`src/rtl/fetch_unit.sv`:
```
// Y86-64 SEQ fetch stage: byte-serial instruction read over imem req/ack,
// decoded fields returned downstream on a valid/ready handshake.
module fetch_unit (
    input  logic        clk,
    input  logic        rst_n,
    input  logic [63:0] pc,
    input  logic        pc_valid,
    output logic        pc_ready,
    output logic        imem_req,
    output logic [63:0] imem_addr,
    input  logic        imem_ack,
    input  logic [7:0]  imem_rdata,
    input  logic        imem_error,
    output logic        out_valid,
    input  logic        out_ready,
    output logic [3:0]  icode,
    output logic [3:0]  ifun,
    output logic [3:0]  rA,
    output logic [3:0]  rB,
    output logic [63:0] valC,
    output logic [63:0] valP,
    output logic        instr_invalid,
    output logic        mem_error
);

    typedef enum logic [1:0] {IDLE, FETCH, DONE} state_e;

    state_e      state_q;
    logic [63:0] pc_q;
    logic [3:0]  cnt_q;
    logic        imem_req_q;
    logic [63:0] imem_addr_q;
    logic        out_valid_q;
    logic [3:0]  icode_q, ifun_q, ra_q, rb_q;
    logic [63:0] valc_q, valp_q;
    logic        invalid_q, mem_error_q;

    logic [3:0]  cur_icode_d;
    logic [3:0]  len_d;
    logic [2:0]  valc_idx_d;
    logic        last_d;

    function automatic logic [3:0] instr_len(input logic [3:0] ic);
        case (ic)
            4'h2, 4'h6, 4'hA, 4'hB: instr_len = 4'd2;
            4'h7, 4'h8:             instr_len = 4'd9;
            4'h3, 4'h4, 4'h5:       instr_len = 4'd10;
            default:                instr_len = 4'd1;
        endcase
    endfunction

    function automatic logic has_regids(input logic [3:0] ic);
        case (ic)
            4'h2, 4'h3, 4'h4, 4'h5, 4'h6, 4'hA, 4'hB: has_regids = 1'b1;
            default:                                  has_regids = 1'b0;
        endcase
    endfunction

    function automatic logic has_valc(input logic [3:0] ic);
        case (ic)
            4'h3, 4'h4, 4'h5, 4'h7, 4'h8: has_valc = 1'b1;
            default:                      has_valc = 1'b0;
        endcase
    endfunction

    // Byte 0 decodes straight from the bus so single-byte instructions finish on their only ack
    always_comb begin
        cur_icode_d = (cnt_q == 4'd0) ? imem_rdata[7:4] : icode_q;
        len_d       = instr_len(cur_icode_d);
        valc_idx_d  = 3'(cnt_q - (has_regids(cur_icode_d) ? 4'd2 : 4'd1));
        last_d      = (cnt_q == len_d - 4'd1);
    end

    always_ff @(posedge clk or negedge rst_n) begin
        if (!rst_n) begin
            state_q     <= IDLE;
            pc_q        <= '0;
            cnt_q       <= '0;
            imem_req_q  <= 1'b0;
            imem_addr_q <= '0;
            out_valid_q <= 1'b0;
            icode_q     <= '0;
            ifun_q      <= '0;
            ra_q        <= 4'hF;
            rb_q        <= 4'hF;
            valc_q      <= '0;
            valp_q      <= '0;
            invalid_q   <= 1'b0;
            mem_error_q <= 1'b0;
        end else begin
            case (state_q)
                IDLE: begin
                    if (pc_valid) begin
                        pc_q        <= pc;
                        cnt_q       <= '0;
                        imem_req_q  <= 1'b1;
                        imem_addr_q <= pc;
                        icode_q     <= '0;
                        ifun_q      <= '0;
                        ra_q        <= 4'hF;
                        rb_q        <= 4'hF;
                        valc_q      <= '0;
                        invalid_q   <= 1'b0;
                        mem_error_q <= 1'b0;
                        state_q     <= FETCH;
                    end
                end
                FETCH: begin
                    if (imem_ack) begin
                        if (imem_error) begin
                            imem_req_q  <= 1'b0;
                            mem_error_q <= 1'b1;
                            icode_q     <= '0;
                            ifun_q      <= '0;
                            ra_q        <= 4'hF;
                            rb_q        <= 4'hF;
                            valc_q      <= '0;
                            valp_q      <= pc_q;
                            invalid_q   <= 1'b0;
                            out_valid_q <= 1'b1;
                            state_q     <= DONE;
                        end else begin
                            if (cnt_q == 4'd0) begin
                                icode_q   <= imem_rdata[7:4];
                                ifun_q    <= imem_rdata[3:0];
                                invalid_q <= (imem_rdata[7:4] > 4'hB);
                            end else if (cnt_q == 4'd1 && has_regids(icode_q)) begin
                                ra_q <= imem_rdata[7:4];
                                rb_q <= imem_rdata[3:0];
                            end else if (has_valc(icode_q)) begin
                                valc_q[{valc_idx_d, 3'b000} +: 8] <= imem_rdata;
                            end
                            if (last_d) begin
                                imem_req_q  <= 1'b0;
                                valp_q      <= pc_q + {60'd0, len_d};
                                out_valid_q <= 1'b1;
                                state_q     <= DONE;
                            end else begin
                                cnt_q       <= cnt_q + 4'd1;
                                imem_addr_q <= imem_addr_q + 64'd1;
                            end
                        end
                    end
                end
                DONE: begin
                    if (out_ready) begin
                        out_valid_q <= 1'b0;
                        state_q     <= IDLE;
                    end
                end
                default: state_q <= IDLE;
            endcase
        end
    end

    assign pc_ready      = (state_q == IDLE);
    assign imem_req      = imem_req_q;
    assign imem_addr     = imem_addr_q;
    assign out_valid     = out_valid_q;
    assign icode         = icode_q;
    assign ifun          = ifun_q;
    assign rA            = ra_q;
    assign rB            = rb_q;
    assign valC          = valc_q;
    assign valP          = valp_q;
    assign instr_invalid = invalid_q;
    assign mem_error     = mem_error_q;

endmodule
```
`config.mk`:
```
export PLATFORM = asap7
export DESIGN_NAME = fetch_unit
export DESIGN_NICKNAME = d
export VERILOG_FILES = /design/src/rtl/fetch_unit.sv
export SDC_FILE = /design/constraint.sdc
export NUM_CORES = 1
export LEC_CHECK = 0
export BUFFER_PORTS_ARGS = -buffer_cell BUFx2_ASAP7_75t_R
export CORE_ASPECT_RATIO = 0.8
export CORE_MARGIN = 1
export CORE_UTILIZATION = 58
export CORNER = TC
export CTS_CLUSTER_DIAMETER = 8
export CTS_CLUSTER_SIZE = 30
export DETAILED_ROUTE_END_ITERATION = 8
export PLACE_DENSITY_LB_ADDON = 0.2
export SLEW_MARGIN = 40
export SYNTH_ARGS = -nofsm -noshare
export SYNTH_HDL_FRONTEND = slang
export SYNTH_SLANG_ARGS = --single-unit
```
`constraint.sdc`:
```
# times in ps, capacitances in fF
create_clock -name clk -period 760 [get_ports clk]
set_input_delay 114 -clock clk [delete_from_list [all_inputs] [get_ports clk]]
set_output_delay 114 -clock clk [all_outputs]
set_load 1 [all_outputs]
```
Word level (Yosys, flattened, before mapping)
Memories as Yosys holds them, arrays and structs flattened.
Index checks and enable logic that the tools add are counted.
- equal/unequal tests: 32
- reduce and logical (&&, ||, !) cells: 20
- shift-type cells: 2
- multiplexer cells: 76
- magnitude comparators: 1
- add/sub/neg operators: 6
- operators by type and width (cell ; number):
    two-way mux 64 bit ; 12
    one-hot mux 64 bit (2 select lines) ; 2
    two-way mux 4 bit ; 19
    adder 64 x 1 -> 64 bit (second input constant) ; 1
    adder 64 x 4 -> 64 bit ; 1
    bitwise mux 64 bit ; 1
    variable shift 8 x 8 -> 64 bit (first input constant) ; 1
    variable part select 8 x 8 -> 64 bit ; 1
    one-hot mux 4 bit (2 select lines) ; 5
    equality test 4 x 3 -> 1 bit (second input constant) ; 7
    two-way mux 1 bit ; 26
    equality test 4 bit (second input constant) ; 5
    AND reduction 4 bit ; 5
    inequality test 3 bit (second input constant) ; 6
    equality test 4 x 2 -> 1 bit (second input constant) ; 4
    OR reduction 7 bit ; 2
    two-way mux 2 bit ; 6
    inequality test 2 bit (second input constant) ; 6
    AND reduction 5 bit ; 2
    negator 6 -> 8 bit ; 1
    one-hot mux 1 bit (2 select lines) ; 4
    one-hot mux 2 bit (3 select lines) ; 1
    AND reduction 3 bit ; 2
    AND reduction 6 bit ; 1
    14 further kinds ; 16
- ROM bits: 48
- output and inout port bits: 213
- input bits: 78
- memories: 1
- logic and storage cells: 152
- flip-flop bits (word level): 282
- memory list (memory ; words ; bits a word ; rd ports ; clocked after Yosys merged registers in ; wr ports ; line ; RTL):
    (name not given) ; 16 ; 3 ; 1 ; 0 ; 0 ; 44 ; case (ic)

Longest topological paths before layout
- depth after elaboration: 19
- mapped depth: 18
- mapped depth without buffers: 15

Worst setup path after synthesis
No wires, ideal clock.
- path type: input port to flip-flop
- from: input port imem_rdata[5]
- to: register valp_q[34] (netlist: valP[34])
- library setup time: 19.0 ps
- required time: 741.0 ps
- stages on the path: 17
- buffers on the path: 2
- setup slack: 116.4 ps
- arrival: 624.6 ps
- cells stage by stage: BUFx2 -> AND2x2 -> NOR2x1 -> AO21x1 -> OAI21x1 -> AND2x2 -> OR3x1 -> FAx1 -> INVx1 -> OR5x1 -> OR3x1 -> OR3x1 -> BUFx2 -> OR4x1 -> XOR2x2 -> AND3x1 -> AO21x1
- word-level cells in the longest chain between the ends: 6
- elaborated cells on any way between the ends: 9
- those cells by class: add/sub (2); eq/ne (1); mux (3); reduce/logical (2); memory (1)
- ends and longest elaborated chain (element ; line ; RTL):
    from (decl) ; 12 ; input logic [7:0] imem_rdata,
    two-way mux 4 bit * ; n/a ;
    memory read (16 x 3 bit) * ; n/a ;
    branches (longest 4 deep; another with adder 64 x 4 -> 64 bit) ; n/a ;
    to (signal assigned) ; 118 ; valp_q <= pc_q;
    to (signal assigned) ; 135 ; valp_q <= pc_q + {60'd0, len_d};
    to (decl) ; 35 ; logic [63:0] valc_q, valp_q;
Mark *: on every way between the ends. The select of a mux whose other input is x is not followed.
A chain may end at the register's enable or synchronous reset.

Worst setup path after layout
- from: register cnt_q[0]
- to: register valp_q[48] (netlist: valP[48])
- word-level cells in the longest chain between the ends: 7
- elaborated cells on any way between the ends: 10
- those cells by class: add/sub (2); eq/ne (1); mux (3); reduce/logical (3); memory (1)
- ends and longest elaborated chain (element ; line ; RTL):
    from (decl) ; 30 ; logic [3:0] cnt_q;
    from (signal assigned) ; 139 ; cnt_q <= cnt_q + 4'd1;
    branches (longest 7 deep; another with adder 64 x 4 -> 64 bit) ; n/a ;
Several ways; the timed one is not identified. The select of a mux whose other input is x is not followed.

==> flow_summary.toml <==
[status]
status = "finished, final reports clean"

[global_routing]
overflow = 0
grt_max_degree = 124
grt_pass1_wl_mm = 8.86
grtUsageTotal_pct = 14.5
grt_pass1_vias = 15700

[synthesis]
ys_seq_area_share_pct = 47.2
async_reset_ff_share_pct = 100
synth_area_um2 = 227
synth_compound_area_share_pct = 21.9
synthSimpleGateAreaFrac_pct = 18.9
ys_types = 39
ys_ff_latch = 282
syn_area_per_cell_um2 = 0.142
ys.flop_type = "DFFASRHQNx1"
synth_comb_area_leader = "compound AO/OA/AOI/OAI gates"
synthAdderAreaFrac_pct = 0.0900
synth_warnings = 1
syn_inst = 1599
synth-xor-area-share_pct = 3.76

[critical_path]
critical_path_class = "flip-flop to flip-flop"
cp_cell_sequence = "AND4x2 > NOR2x1 > AOI21x1 > OAI21x1 > AND2x2 > OR3x1 > FAx1 > INVx1 > OR4x1 > OR4x1 > OR3x1 > OR4x1 > XOR2x2 > AND3x1 > AO21x1"
crit_path_frequent_cell = "OR4x1"
cp_num_buf_inv = 1
worst_setup_path_start_kind = "flip-flop"
r2r_cells = 15
rrSetupSlack_ps = 80
path_max_fanout = 15
worstPathArrival_ps = 745
worst_path_largest_cell_delay_ps = 91
cp.required_ps = 826
crit_family = "simple AND/OR/NAND/NOR gates"
r2r_start = "cnt_q[0]$_DFFE_PN0P_"
slowest_stage = "DFFASRHQNx1"
crit_path_end_kind = "flip-flop"
rr_endpoint = "valP[48]$_DFFE_PN0P_"

[sta]
finClkSkew_ps = 8.97
setup_tns_ps = 0
finalHoldViolCount = 0
setup_slack_ps = 80.4
tightest_slew_ps = 183
period_share_pct = 89.4
drv_slew = 0
finalCriticalPeriod_ps = 680
relSlewSlack_pct = 42.9
setup_violations = 0
max_freq_mhz = 1470
rsz0062_at_grt = "no"

[floorplanning]
io_pins = 291
initial_utilization_pct = 58.6
dieWidth_um = 24.1
die_h_um = 19.7
rows = 65
core_area_um2 = 387
die_area_um2 = 474

[power]
p_comb_share_pct = 48.9
vdd_drop_max_mv = 4.31
leakage_nw = 184
power-per-cell-area_mw_per_mm2 = 8470
clkPwrFrac_pct = 16.0
power_switching_uw = 984
p_int_mw = 1.30
p_sw_share_pct = 43.1
seqPwrFrac_pct = 35.2

[clock_tree]
cts_inserted_buffers = 19
clockBufferDepth = 3
ctsRootBufferMaster = "BUFx8"
clk_latency_ps = 89
cts_hold_buf = 0
cts_setup_buffers = 0
cts_tree = "done"
clkTransAtPathRegs_ps = 16
cts_resized = 0
cts.sink_count = 282
ctsHtreeMaxLevel = 1

[final_layout]
layout.nets = 2192
areaGrowthSynthToFinish_pct = 18.8
fin_area_um2 = 269
layoutNonFillerInstCount = 2254
drive_gt1_share_pct = 24.6
diodes = 0

[detailed_routing]
routed_wl_mm = 5.94
vias = 18500
route.detailed.drc = 0
drtAntennaViolNets = 0
via_per_inst = 8.19
wl_m2_mm = 2.12
wl_m3_mm = 2.42
wl_per_cell_um = 2.64
drt_iter0_drc = 656
drt_pass1_iterations = 4
wl_m4_mm = 1.08

[place]
dp.cells = 2212
dp_hpwl_mm = 4.38
dpl-instance-area_um2 = 258
port_buffers = 290
dp_slack_ps = 93.5
place.gp.congestion = 0.594

[run]
maxCapViolations = 0

[min_path]
min-delay-path-class = "input port to async pin"
-- cell usage after synthesis (36+ instances only) --
library cell / instances / share of area (%)
AO32x1: 72 / 3.7
AOI21x1: 47 / 2.4
INVx1: 234 / 4.5
AND3x1: 75 / 2.9
OAI21x1: 45 / 2.3
AO21x1: 178 / 6.9
OR3x1: 86 / 3.3
OA211x2: 36 / 1.9
DFFASRHQNx1: 282 / 47
OR4x1: 63 / 2.8
NOR2x1: 106 / 4.1
BUFx2: 87 / 2.8
-- power groups by stage --
stage / Clock [mW] / Combinational, mW / Sequential (mW)
2_1_floorplan: 0 / 0.906 / 0.754
3_3_place_gp: 0 / 1.06 / 0.806
3_5_place_dp: 0 / 1.08 / 0.809
4_1_cts: 0.365 / 1.08 / 0.801
5_1_grt: 0.377 / 1.16 / 0.810
6_report: 0.364 / 1.12 / 0.803
-- final cells by class --
type	count	area, um2
flip-flops and latches	282	107
clock inverters	10	2.33
inverters	235	10.3
fillers	2096	117
clock buffers	22	6.24
tie cells	282	12.3
well taps	130	3.79
multi-input cells	977	101
repair buffers	316	26.1
-- placed cells by master, fill, tap and decap left out, drive strengths merged, types with 27 or more instances in the layout --
cell	count
AND3	75
AO21	179
AO32	72
AOI21	47
BUF	338
DFFASRHQN	282
INV	240
NOR2	106
OA211	36
OAI21	45
OR2	33
OR3	87
OR4	63
OR5	27
TIEHI	282
XOR2	30
-- registers in the layout (all words and copies together) (netlist names), 2 cells and up --
register and count:
cnt_q 4, icode 4, ifun 4, imem_addr 64
pc_q 64, rA 4, rB 4, state_q 2
valC 64, valP 64
-- cell families after synthesis --
| logic type | after synthesis |
|---|---|
| xor+xnor | 53 |
| flops | 282 |
| fa+ha+maj | 1 |
| compound gates | 458 |
| buf+inv | 339 |
| other cells | 1 |
| simple gates | 465 |
-- stage by stage --
step	hold slack, ps	power (mW)	utilization, %
6_report	24.6	2.28	69.7
5_1_grt	22.1	2.35	69.7
4_1_cts	32.9	2.25	68.8
3_5_place_dp	58.5	1.89	66.6
3_3_place_gp	58.1	1.87	66.6
2_1_floorplan	56.0	1.66	-
-- routing by layer --
layer	GRT usage [%]	part of all wire, %
M2	39.7	36
M3	24.0	41
M4	4.93	18
M5	4.18	5.3
M6	0	0.067
M7	0	0
-- how the worst max path moves through the flow --
stage	slack, ps	end	cells after the start	start
after CTS	90	valP[48]$_DFFE_PN0P_	15	cnt_q[0]$_DFFE_PN0P_
after global placement	103	valP[48]$_DFFE_PN0P_	15	cnt_q[0]$_DFFE_PN0P_
after floorplan	116	valP[34]$_DFFE_PN0P_	17	imem_rdata[5]
final	80	valP[48]$_DFFE_PN0P_	15	cnt_q[0]$_DFFE_PN0P_
after detailed placement	94	valP[48]$_DFFE_PN0P_	15	cnt_q[0]$_DFFE_PN0P_
after global routing	69	valP[48]$_DFFE_PN0P_	15	cnt_q[0]$_DFFE_PN0P_
Power figures use the tool's default switching activity.
